[src/rtl/key_count_source.sv]
// Pushbutton front end for the hex display: sync, debounce and
// turn press events into a registered 4-bit count.
module key_count_source #(
  parameter int DEBOUNCE_CYCLES = 1000000,
  parameter bit WRAP            = 1'b1
) (
  input  logic       CLOCK_50,
  input  logic       RESET_N,
  input  logic [3:0] KEY,
  input  logic [3:0] SW,
  output logic [3:0] VALUE,
  output logic       VALUE_STB,
  output logic [3:0] KEY_LVL
);

  localparam int CW = $clog2(DEBOUNCE_CYCLES + 1);
  localparam logic [CW-1:0] C_LAST = CW'(DEBOUNCE_CYCLES - 1);
  localparam logic [CW-1:0] C_ONE  = CW'(1);

  logic [3:0] r_s1;
  logic [3:0] r_s2;
  logic [3:0] r_st;
  logic [3:0] w_st_nxt;
  logic [3:0] w_ev;
  logic [3:0] r_value;
  logic [3:0] w_value_nxt;
  logic [3:0] w_inc;
  logic [3:0] w_dec;
  logic       r_stb;

  always_ff @(posedge CLOCK_50 or negedge RESET_N) begin
    if (!RESET_N) begin
      r_s1 <= 4'h0;
      r_s2 <= 4'h0;
    end else begin
      r_s1 <= ~KEY;
      r_s2 <= r_s1;
    end
  end

  // A level change needs DEBOUNCE_CYCLES back-to-back disagreeing samples.
  for (genvar g = 0; g < 4; g++) begin : g_db
    logic          w_diff;
    logic          w_done;
    logic [CW-1:0] r_cnt;

    assign w_diff      = r_s2[g] ^ r_st[g];
    assign w_done      = w_diff && (r_cnt == C_LAST);
    assign w_st_nxt[g] = r_st[g] ^ w_done;

    always_ff @(posedge CLOCK_50 or negedge RESET_N) begin
      if (!RESET_N) begin
        r_cnt <= '0;
      end else if (!w_diff || w_done) begin
        r_cnt <= '0;
      end else begin
        r_cnt <= r_cnt + C_ONE;
      end
    end
  end

  always_ff @(posedge CLOCK_50 or negedge RESET_N) begin
    if (!RESET_N) begin
      r_st <= 4'h0;
    end else begin
      r_st <= w_st_nxt;
    end
  end

  assign w_ev = w_st_nxt & ~r_st;

  always_comb begin
    w_inc = r_value + 4'h1;
    w_dec = r_value - 4'h1;
    if (!WRAP && (r_value == 4'hF)) begin
      w_inc = 4'hF;
    end
    if (!WRAP && (r_value == 4'h0)) begin
      w_dec = 4'h0;
    end
  end

  always_comb begin
    w_value_nxt = r_value;
    if (w_ev[2]) begin
      w_value_nxt = 4'h0;
    end else if (w_ev[3]) begin
      w_value_nxt = SW;
    end else if (w_ev[0] && w_ev[1]) begin
      w_value_nxt = r_value;
    end else if (w_ev[0]) begin
      w_value_nxt = w_inc;
    end else if (w_ev[1]) begin
      w_value_nxt = w_dec;
    end
  end

  always_ff @(posedge CLOCK_50 or negedge RESET_N) begin
    if (!RESET_N) begin
      r_value <= 4'h0;
      r_stb   <= 1'b0;
    end else begin
      r_value <= w_value_nxt;
      r_stb   <= (w_value_nxt != r_value);
    end
  end

  assign VALUE     = r_value;
  assign VALUE_STB = r_stb;
  assign KEY_LVL   = r_st;

endmodule

[config.mk]
export PLATFORM = asap7
export DESIGN_NAME = key_count_source
export DESIGN_NICKNAME = d
export VERILOG_FILES = /design/src/rtl/key_count_source.sv
export SDC_FILE = /design/constraint.sdc
export NUM_CORES = 1
export LEC_CHECK = 0
export CAP_MARGIN = 0
export CORE_ASPECT_RATIO = 1.4
export CORE_MARGIN = 3
export CORE_UTILIZATION = 55
export CORNER = BC
export CTS_CLUSTER_DIAMETER = 20
export DETAILED_ROUTE_END_ITERATION = 12
export DONT_BUFFER_PORTS = 1
export HOLD_SLACK_MARGIN = 6.0
export PLACE_DENSITY = 0.76
export SLEW_MARGIN = 10
export SYNTH_ARGS = -nofsm -noshare
export SYNTH_HDL_FRONTEND = slang
export SYNTH_SLANG_ARGS = --single-unit
[constraint.sdc]
# times in ps, capacitances in fF
create_clock -name CLOCK_50 -period 295 [get_ports CLOCK_50]
set_input_delay 44.25 -clock CLOCK_50 [delete_from_list [all_inputs] [get_ports CLOCK_50]]
set_output_delay 44.25 -clock CLOCK_50 [all_outputs]
set_load 10 [all_outputs]
==> impl_metrics.py, run 1 <==
metrics = {
    "sta": {
        "slew_viol_final": 0,
        "fmax_mhz": 3580,
        "hold_viol": 0,
        "tns_ps": 0,
        "worstMarginPinSlew_ps": 220,
        "rsz0062_at_grt": "no",
        "slew_headroom_pct": 31.1,
        "period_minus_slack_ps": 279,
        "fin_worst_skew_ps": 4.51,
        "setup_violations": 0,
        "fin_crit_sh_pct": 94.6,
        "holdWs_ps": 7.64,
    },
    "placed_design": {
        "gp_congestion": 0.546,
        "portBuffers": 0,
        "dp_hpwl_um": 883,
    },
    "synthesis": {
        "ys_seq_area_share_pct": 50.0,
        "synth_warnings": 1,
        "syn_inst": 490,
        "synth_top_cell_area_share_pct": 50.0,
        "synthTopCellsByCount": "97 x DFFASRHQNx1, 77 x AND3x1, 55 x NAND2x1",
        "syn_area_per_cell_um2": 0.150,
        "async_reset_ff_share_pct": 100,
        "syn_area_um2": 73.5,
        "netlist_top_cells_area": "DFFASRHQNx1 50%, AND3x1 9.2%, NAND2x1 6.5%, OR2x2 3.5%, OAI21x1 2.9%",
        "synth.largest_area_cell": "DFFASRHQNx1",
        "synth_ff_type": "DFFASRHQNx1",
        "ys_seq_elements": 97,
        "synth.distinct_cells": 31,
        "synth.most_common_cell": "DFFASRHQNx1",
    },
    "floorplanning": {
        "io-pin-count": 19,
        "die_w_um": 15.8,
        "rows": 49,
        "die-area_um2": 310,
        "core-area_um2": 129,
        "die_y_um": 19.7,
        "floorplan.initialDensity_pct": 57.2,
    },
    "route": {
        "first_pass_iters": 2,
        "m4_length_um": 133,
        "ant_nets": 0,
        "drc": 0,
        "wl_m3_um": 641,
        "wl_per_cell_um": 1.71,
        "vias_per_cell": 6.66,
        "wirelength_mm": 1.24,
        "num_vias": 4823,
        "first_iter_violations": 133,
        "m2_length_um": 437,
    },
    "clock_tree": {
        "cts_setup_buffers": 0,
        "path_clk_slew_ps": 23,
        "insertion_delay_ps": 50,
        "cts_tree": "built",
        "cts_hold_buf": 17,
        "cts_buffers": 9,
        "clock-sinks": 97,
        "clockBufferDepth": 2,
        "cts-root-buf": "BUFx4",
        "htree_levels": 3,
    },
    "pwr": {
        "ir_worst_vdd_mv": 2.88,
        "leakagePower_nw": 40.5,
        "pwr_density_cell_mw_per_mm2": 7720,
    },
    "setup_path": {
        "worstReg2RegStart": "g_db[1].r_cnt[1]$_DFF_PN0_",
        "rrSetupSlack_ps": 16,
        "crit_fanout": 4,
        "worstReg2RegEnd": "g_db[1].r_cnt[18]$_DFF_PN0_",
        "cp.arrival_ps": 316,
        "required_ps": 332,
        "crit_path_end_kind": "register",
        "crit_type": "register to register",
        "rr_worst_depth": 7,
        "start_kind": "register",
    },
    "global_routing": {
        "grtUsageTotal_pct": 4.93,
        "grt_pass1_vias": 4561,
        "grt_pass1_wl_mm": 2.08,
        "overflow": 0,
        "grt_max_degree": 98,
    },
    "final_layout": {
        "antenna_cells": 0,
        "nets": 631,
        "syn_to_final_growth_pct": 14.9,
        "seqCellArea_um2": 36.8,
        "drive_above_1_share_pct": 23.0,
        "nFillCells": 695,
        "multiInputGateArea_um2": 34.1,
    },
    "worst_hold_path": {
        "hold_class": "input port to asynchronous set/reset pin",
    },
    "run_status": {
        "status": "finished clean",
    },
    "run": {
        "cap_violations": 0,
    },
}
## stage by stage
| stage | total power, W | cells | instance area [um2] | util, % | setup slack [ps] |
|---|---|---|---|---|---|
| 2_1_floorplan | 0.000344 | 586 | 77.7 | - | 0.397 |
| 3_3_place_gp | 0.000348 | 691 | 81.3 | 63.3 | 23.3 |
| 3_5_place_dp | 0.000348 | 691 | 81.3 | 63.3 | 20.1 |
| 4_1_cts | 0.000654 | 724 | 84.4 | 65.7 | 17.2 |
| 5_1_grt | 0.000675 | 724 | 84.4 | 65.7 | 10.1 |
| 6_report | 0.000652 | 724 | 84.4 | 65.7 | 16.0 |
## flip-flops by register name (all words and copies together) (netlist names)
name and count:
g_db.r_cnt 80, VALUE_STB 1, VALUE 4, r_s1 4, KEY_LVL 4, r_s2 4
## cell type report
cell class / instances / area share (%)
Multi-Input combinational cell: 339 / 40.4
Clock inverter: 5 / 0.518
Tap cell: 98 / 3.38
Inverter: 43 / 2.23
Sequential cell: 97 / 43.5
Timing Repair Buffer: 34 / 3.35
Tie cell: 97 / 5.02
Clock buffer: 11 / 1.57
## logic make-up (layout without fill, tap and decap cells)
group / Yosys count / count (layout) / synth area share, %
compound gates: 38 / 38 / 5.83
xor+xnor: 24 / 24 / 5.27
buf+inv: 53 / 93 / 3.55
flops: 97 / 97 / 50.0
other cells: 1 / 97 / 0.0595
simple gates: 277 / 277 / 35.3
## layout by cell type (no fill, tap or decap), types with 3 or more instances in the layout
cell         instances
INVx4                3
TIEHIx1             97
BUFx3               17
BUFx4                9
OR3x1               23
AND5x1               9
NAND3x1              4
NAND2x1             55
BUFx2               16
AND3x1              77
AND4x1              12
AND2x2              17
XOR2x2              10
OR3x4                3
OR3x2                4
OR5x1               12
OA21x2              12
INVx1               43
DFFASRHQNx1         97
OAI21x1             18
OR4x1                9
XNOR2x2             12
NOR2x1              16
OR2x4                3
OR2x2               29
## worst max-delay path: stages, from the launching register on
cell         delay [ps]
DFFASRHQNx1          54
OR5x1                42
OR5x1                43
OR3x1                31
OR3x1                30
OR2x2                25
XOR2x2               25
AND2x2               14
## routing by layer
| layer | GRT usage, % | part of all wire, % | vias up |
|---|---|---|---|
| M7 | 0 | 0 | - |
| M3 | 10.1 | 52 | 215 |
| M6 | 0 | 0 | 0 |
| M1 | - | - | 1847 |
| M2 | 10.3 | 35 | 2743 |
| M5 | 1.37 | 2.0 | 0 |
| M4 | 2.21 | 11 | 18 |
## how the worst max path moves through the flow
stage / slack [ps] / startpoint / to
floorplan: 0.4 / g_db[2].r_cnt[0]$_DFF_PN0_ / g_db[2].r_cnt[19]$_DFF_PN0_
global placement: 23 / g_db[2].r_cnt[2]$_DFF_PN0_ / g_db[2].r_cnt[19]$_DFF_PN0_
detailed placement: 20 / g_db[2].r_cnt[2]$_DFF_PN0_ / g_db[2].r_cnt[19]$_DFF_PN0_
CTS: 17 / g_db[2].r_cnt[2]$_DFF_PN0_ / g_db[2].r_cnt[19]$_DFF_PN0_
global route: 10 / g_db[1].r_cnt[1]$_DFF_PN0_ / g_db[1].r_cnt[18]$_DFF_PN0_
finish: 16 / g_db[1].r_cnt[1]$_DFF_PN0_ / g_db[1].r_cnt[18]$_DFF_PN0_
## power by group
group	switching (W)	internal, W	leakage, nW
Clock	0.000175	0.000122	1.39
Combinational	0.0000369	0.0000196	29.2
Sequential	0.00000665	0.000291	9.88
(Power assumes the default switching activity.)
==> run 2, diff against run 1 <==
--- a/config.mk
+++ b/config.mk
@@ -7,7 +7,6 @@
 export LEC_CHECK = 0
 export CAP_MARGIN = 0
 export CORE_ASPECT_RATIO = 1.4
-export CORE_MARGIN = 3
 export CORE_UTILIZATION = 55
 export CORNER = BC
 export CTS_CLUSTER_DIAMETER = 20
@@ -15,6 +14,7 @@
 export DONT_BUFFER_PORTS = 1
 export HOLD_SLACK_MARGIN = 6.0
 export PLACE_DENSITY = 0.76
+export RECOVER_POWER = 100
 export SLEW_MARGIN = 10
 export SYNTH_ARGS = -nofsm -noshare
 export SYNTH_HDL_FRONTEND = slang
==> impl_metrics.py, run 2 (same netlist as run 1, synthesis figures left out) <==
metrics = {
    "final_layout": {
        "largest_reg_flops": 80,
        "syn_to_final_growth_pct": 13.1,
        "largest_register": "g_db.r_cnt",
        "final_cell_mix": "97 x DFFASRHQNx1, 97 x TIEHIx1, 77 x AND3x1",
        "nets": 623,
        "antenna_cells": 0,
        "drive_above_1_share_pct": 21.1,
        "final_util_pct": 63.4,
    },
    "clock_tree": {
        "cts-root-buf": "BUFx4",
        "cts_tree": "built",
        "cts_setup_buffers": 0,
        "insertion_delay_ps": 48,
        "clock-sinks": 97,
        "path_clk_slew_ps": 20,
        "clockBufferDepth": 2,
        "cts_buffers": 9,
        "cts_hold_buf": 9,
        "htree_levels": 3,
    },
    "worst_hold_path": {
        "hold_class": "input port to register",
    },
    "global_routing": {
        "grt_pass1_wl_mm": 1.99,
        "grtUsageTotal_pct": 8.10,
        "grt_max_degree": 98,
        "overflow": 0,
        "grt_pass1_vias": 4500,
    },
    "floorplanning": {
        "core-area_um2": 131,
        "die-area_um2": 185,
        "io-pin-count": 19,
        "rows": 50,
        "floorplan.initialDensity_pct": 56.0,
        "die_w_um": 11.8,
        "die_y_um": 15.7,
    },
    "sta": {
        "fin_crit_sh_pct": 96.4,
        "hold_viol": 0,
        "setup_violations": 0,
        "tns_ps": 0,
        "worstMarginPinSlew_ps": 344,
        "period_minus_slack_ps": 284,
        "rsz0062_at_grt": "no",
        "slew_headroom_pct": -7.42,
        "fin_worst_skew_ps": 3.69,
        "slew_viol_final": 84,
        "fmax_mhz": 3520,
    },
    "setup_path": {
        "slowest_delay_ps": 51,
        "crit_top_cell": "OR3x1",
        "cp.arrival_ps": 319,
        "start_kind": "register",
        "critPathBufInv": 0,
        "slowest_stage": "DFFASRHQNx1",
        "crit_type": "register to register",
        "crit_fanout": 5,
        "crit_path_end_kind": "register",
        "crit_chain": "OR5x1, OR5x2, OR3x1, OR3x1, OR4x2, XOR2x2, AND2x2",
        "crit_family": "simple AND/OR/NAND/NOR gates",
        "required_ps": 329,
    },
    "route": {
        "num_vias": 4702,
        "wl_per_cell_um": 1.65,
        "first_iter_violations": 93,
        "drc": 0,
        "wirelength_mm": 1.18,
        "first_pass_iters": 4,
        "vias_per_cell": 6.57,
        "ant_nets": 0,
    },
    "pwr": {
        "p_sw_share_pct": 32.7,
        "power_switching_w": 0.000198,
        "p_int_w": 0.000407,
        "p_seq_share_pct": 49.4,
        "pwr_density_cell_mw_per_mm2": 7270,
        "p_clk_share_pct": 41.8,
        "leakagePower_nw": 38.8,
        "combPwrFrac_pct": 8.8,
        "ir_worst_vdd_mv": 2.67,
    },
    "run_status": {
        "violations": "max-slew violations",
        "status": "finished, violations left",
    },
    "placed_design": {
        "portBuffers": 0,
        "gp_congestion": 0.544,
        "dp_hpwl_um": 877,
    },
    "run": {
        "cap_violations": 0,
    },
}
-- run 2: metrics by stage --
stage | setup WS [ps] | hold WS (ps) | std cells | area [um2] | total power [W]
floorplan | 0.397 | 27.3 | 586 | 77.7 | 0.000344
global placement | 21.0 | 30.9 | 691 | 81.2 | 0.000347
detailed placement | 20.0 | 31.5 | 691 | 81.2 | 0.000348
CTS | 14.5 | 6.69 | 714 | 83.4 | 0.000609
global route | 6.45 | 6.43 | 716 | 83.2 | 0.000624
finish | 10.6 | 8.79 | 716 | 83.2 | 0.000605
-- run 2: final timing paths --
check                                              endpoint  depth (start not counted)                       start  slack [ps]
worst min-delay path                      r_s1[2]$_DFF_PN0_                          3                      KEY[2]           9
min in group asynchronous       g_db[0].r_cnt[11]$_DFF_PN0_                          2                     RESET_N          56
worst max register to register  g_db[2].r_cnt[19]$_DFF_PN0_                          7  g_db[2].r_cnt[2]$_DFF_PN0_          11
worst max-delay path            g_db[2].r_cnt[19]$_DFF_PN0_                          7  g_db[2].r_cnt[2]$_DFF_PN0_          11
worst min register to register            r_s2[2]$_DFF_PN0_                          1           r_s1[2]$_DFF_PN0_          31
max in group asynchronous        g_db[3].r_cnt[2]$_DFF_PN0_                          2                     RESET_N         157
-- run 2: final cells by class --
class	count	area, um2
flip-flops and latches	97	36.8
clock inverters	3	0.219
repair buffers	26	1.94
multi-input cells	339	34.0
tie cells	97	4.24
clock buffers	11	1.17
well taps	100	2.92
inverters	43	1.88
fillers	679	48.0
-- run 2: per-layer routing --
metal  wire [um]  vias to the layer above  track usage, %
M7             0                        -               0
M4            80                       18            2.44
M2           424                     2686            17.2
M6             0                        0               0
M5            17                        0            2.11
M3           657                      168            17.7
M1             -                     1830               -
-- run 2: power by group through the flow --
stage               logic [W]  registers, W  clock network [W]
finish              0.0000530      0.000299           0.000253
global route        0.0000566      0.000299           0.000269
CTS                 0.0000529      0.000299           0.000258
detailed placement  0.0000402      0.000308                  0
global placement    0.0000399      0.000308                  0
floorplan           0.0000358      0.000308                  0
-- run 2: worst reg2reg max path, stage by stage (launching register included) --
cell and delay (ps):
DFFASRHQNx1 51, OR5x1 37, OR5x2 41, OR3x1 33, OR3x1 34, OR4x2 36
XOR2x2 25, AND2x2 14
==> run 3, diff against run 2 <==
--- a/config.mk
+++ b/config.mk
@@ -13,7 +13,7 @@
 export DETAILED_ROUTE_END_ITERATION = 12
 export DONT_BUFFER_PORTS = 1
 export HOLD_SLACK_MARGIN = 6.0
-export PLACE_DENSITY = 0.76
+export PLACE_DENSITY = 0.75
 export RECOVER_POWER = 100
 export SLEW_MARGIN = 10
 export SYNTH_ARGS = -nofsm -noshare
==> impl_metrics.py, run 3 (same netlist as run 1, synthesis figures left out) <==
metrics = {
    "setup_path": {
        "slowest_delay_ps": 52,
        "crit_type": "register to register",
        "worstReg2RegEnd": "g_db[2].r_cnt[19]$_DFF_PN0_",
        "crit_fanout": 5,
        "rrSetupSlack_ps": 9,
        "required_ps": 331,
        "crit_family": "simple AND/OR/NAND/NOR gates",
        "worstReg2RegStart": "g_db[2].r_cnt[2]$_DFF_PN0_",
        "critPathBufInv": 0,
        "crit_path_end_kind": "register",
        "crit_chain": "OR5x1, OR5x2, OR3x1, OR3x1, OR4x2, XOR2x2, AND2x2",
        "rr_worst_depth": 7,
        "slowest_stage": "DFFASRHQNx1",
        "crit_top_cell": "OR3x1",
        "start_kind": "register",
        "cp.arrival_ps": 321,
    },
    "sta": {
        "period_minus_slack_ps": 286,
        "slew_headroom_pct": -24.8,
        "slew_viol_final": 91,
        "fmax_mhz": 3500,
        "worstMarginPinSlew_ps": 399,
        "fin_worst_skew_ps": 4.31,
        "holdWs_ps": 18.5,
        "setup_violations": 0,
        "rsz0062_at_grt": "no",
        "fin_crit_sh_pct": 96.8,
        "hold_viol": 0,
        "tns_ps": 0,
    },
    "final_layout": {
        "nets": 630,
        "drive_above_1_share_pct": 22.2,
        "largest_reg_flops": 80,
        "antenna_cells": 0,
        "largest_register": "g_db.r_cnt",
        "final_cell_mix": "97 x DFFASRHQNx1, 97 x TIEHIx1, 77 x AND3x1",
        "final_util_pct": 64.3,
        "stdcell_area_um2": 84.3,
        "syn_to_final_growth_pct": 14.7,
    },
    "global_routing": {
        "grt_pass1_wl_mm": 1.98,
        "grtUsageTotal_pct": 8.12,
        "overflow": 0,
        "grt_max_degree": 98,
        "grt_pass1_vias": 4414,
    },
    "run_status": {
        "status": "finished, violations left",
        "violations": "max-slew violations",
    },
    "clock_tree": {
        "path_clk_slew_ps": 23,
        "cts_buffers": 9,
        "insertion_delay_ps": 50,
        "cts_tree": "built",
        "cts-root-buf": "BUFx4",
        "clockBufferDepth": 2,
        "htree_levels": 3,
        "clock-sinks": 97,
    },
    "route": {
        "wl_m3_um": 657,
        "drc": 0,
        "num_vias": 4721,
        "m4_length_um": 91,
        "ant_nets": 0,
        "m2_length_um": 434,
        "first_iter_violations": 107,
        "first_pass_iters": 4,
        "wl_per_cell_um": 1.65,
        "wirelength_mm": 1.20,
        "vias_per_cell": 6.51,
    },
    "pwr": {
        "power_switching_w": 0.000224,
        "p_sw_share_pct": 35.6,
        "p_clk_share_pct": 43.7,
        "leakagePower_nw": 39.3,
        "pwr_density_cell_mw_per_mm2": 7450,
        "p_seq_share_pct": 47.6,
        "combPwrFrac_pct": 8.7,
        "p_int_w": 0.000404,
        "p_total_w": 0.000628,
        "ir_worst_vdd_mv": 2.69,
    },
    "placed_design": {
        "portBuffers": 0,
        "gp_congestion": 0.565,
        "dp_hpwl_um": 873,
        "place_area_um2": 81.1,
    },
    "floorplanning": {
        "rows": 50,
        "core-area_um2": 131,
        "floorplan.initialDensity_pct": 56.0,
        "die_w_um": 11.8,
        "die_y_um": 15.7,
        "io-pin-count": 19,
        "die-area_um2": 185,
    },
    "worst_hold_path": {
        "holdPathStages": 4,
        "hold_class": "input port to register",
        "holdPathEnd": "r_s1[0]$_DFF_PN0_",
        "min_from": "KEY[0]",
    },
    "run": {
        "cap_violations": 0,
    },
}
-- run 3: final cells by class --
| class | instances | area, um2 |
|---|---|---|
| Tie cell | 97 | 4.24 |
| Clock buffer | 10 | 0.991 |
| Timing Repair Buffer | 33 | 2.45 |
| Fill cell | 707 | 46.9 |
| Inverter | 43 | 1.88 |
| Tap cell | 100 | 2.92 |
| Clock inverter | 6 | 1.02 |
| Sequential cell | 97 | 36.8 |
| Multi-Input combinational cell | 339 | 34.0 |
-- run 3: per-stage QoR --
| stage | worst slack, ps | instances |
|---|---|---|
| finish | 9.45 | 725 |
| global route | 5.34 | 725 |
| CTS | 12.9 | 716 |
| detailed placement | 18.3 | 690 |
| global placement | 21.2 | 690 |
| floorplan | 0.397 | 586 |
-- run 3: worst max path at each step --
| stage | start | to | cells after the start |
|---|---|---|---|
| 2_1_floorplan | g_db[2].r_cnt[0]$_DFF_PN0_ | g_db[2].r_cnt[19]$_DFF_PN0_ | 7 |
| 3_3_place_gp | g_db[2].r_cnt[2]$_DFF_PN0_ | g_db[2].r_cnt[19]$_DFF_PN0_ | 7 |
| 5_1_grt | g_db[2].r_cnt[2]$_DFF_PN0_ | g_db[2].r_cnt[19]$_DFF_PN0_ | 7 |
| 6_report | g_db[2].r_cnt[2]$_DFF_PN0_ | g_db[2].r_cnt[19]$_DFF_PN0_ | 7 |
| 3_5_place_dp | g_db[2].r_cnt[2]$_DFF_PN0_ | g_db[2].r_cnt[19]$_DFF_PN0_ | 7 |
| 4_1_cts | g_db[2].r_cnt[2]$_DFF_PN0_ | g_db[2].r_cnt[19]$_DFF_PN0_ | 7 |
-- run 3: worst reg2reg max path, stage delays in order, from the launching register on --
cell         delay [ps]
DFFASRHQNx1          52
OR5x1                37
OR5x2                41
OR3x1                33
OR3x1                34
OR4x2                36
XOR2x2               25
AND2x2               14
-- run 3: timing repair --
action	CTS	global route
setup buffers	0	0
setup endpoints to repair	0	0
hold buffers	10	9
endpoints found under the hold margin	101	9
-- run 3: power groups by stage --
stage | logic (W) | clock network [W] | registers, W
final | 0.0000550 | 0.000275 | 0.000299
after global routing | 0.0000584 | 0.000294 | 0.000299
after CTS | 0.0000524 | 0.000279 | 0.000299
after detailed placement | 0.0000394 | 0 | 0.000308
after global placement | 0.0000389 | 0 | 0.000308
after floorplan | 0.0000358 | 0 | 0.000308
-- run 3: routing by layer --
| layer | vias to the layer above | share of wire [%] | GRT usage (%) |
|---|---|---|---|
| M1 | 1845 | - | - |
| M7 | - | 0 | 0 |
| M6 | 0 | 0 | 0 |
| M5 | 0 | 1.3 | 1.95 |
| M3 | 181 | 55 | 17.4 |
| M2 | 2682 | 36 | 17.5 |
| M4 | 13 | 7.6 | 2.74 |
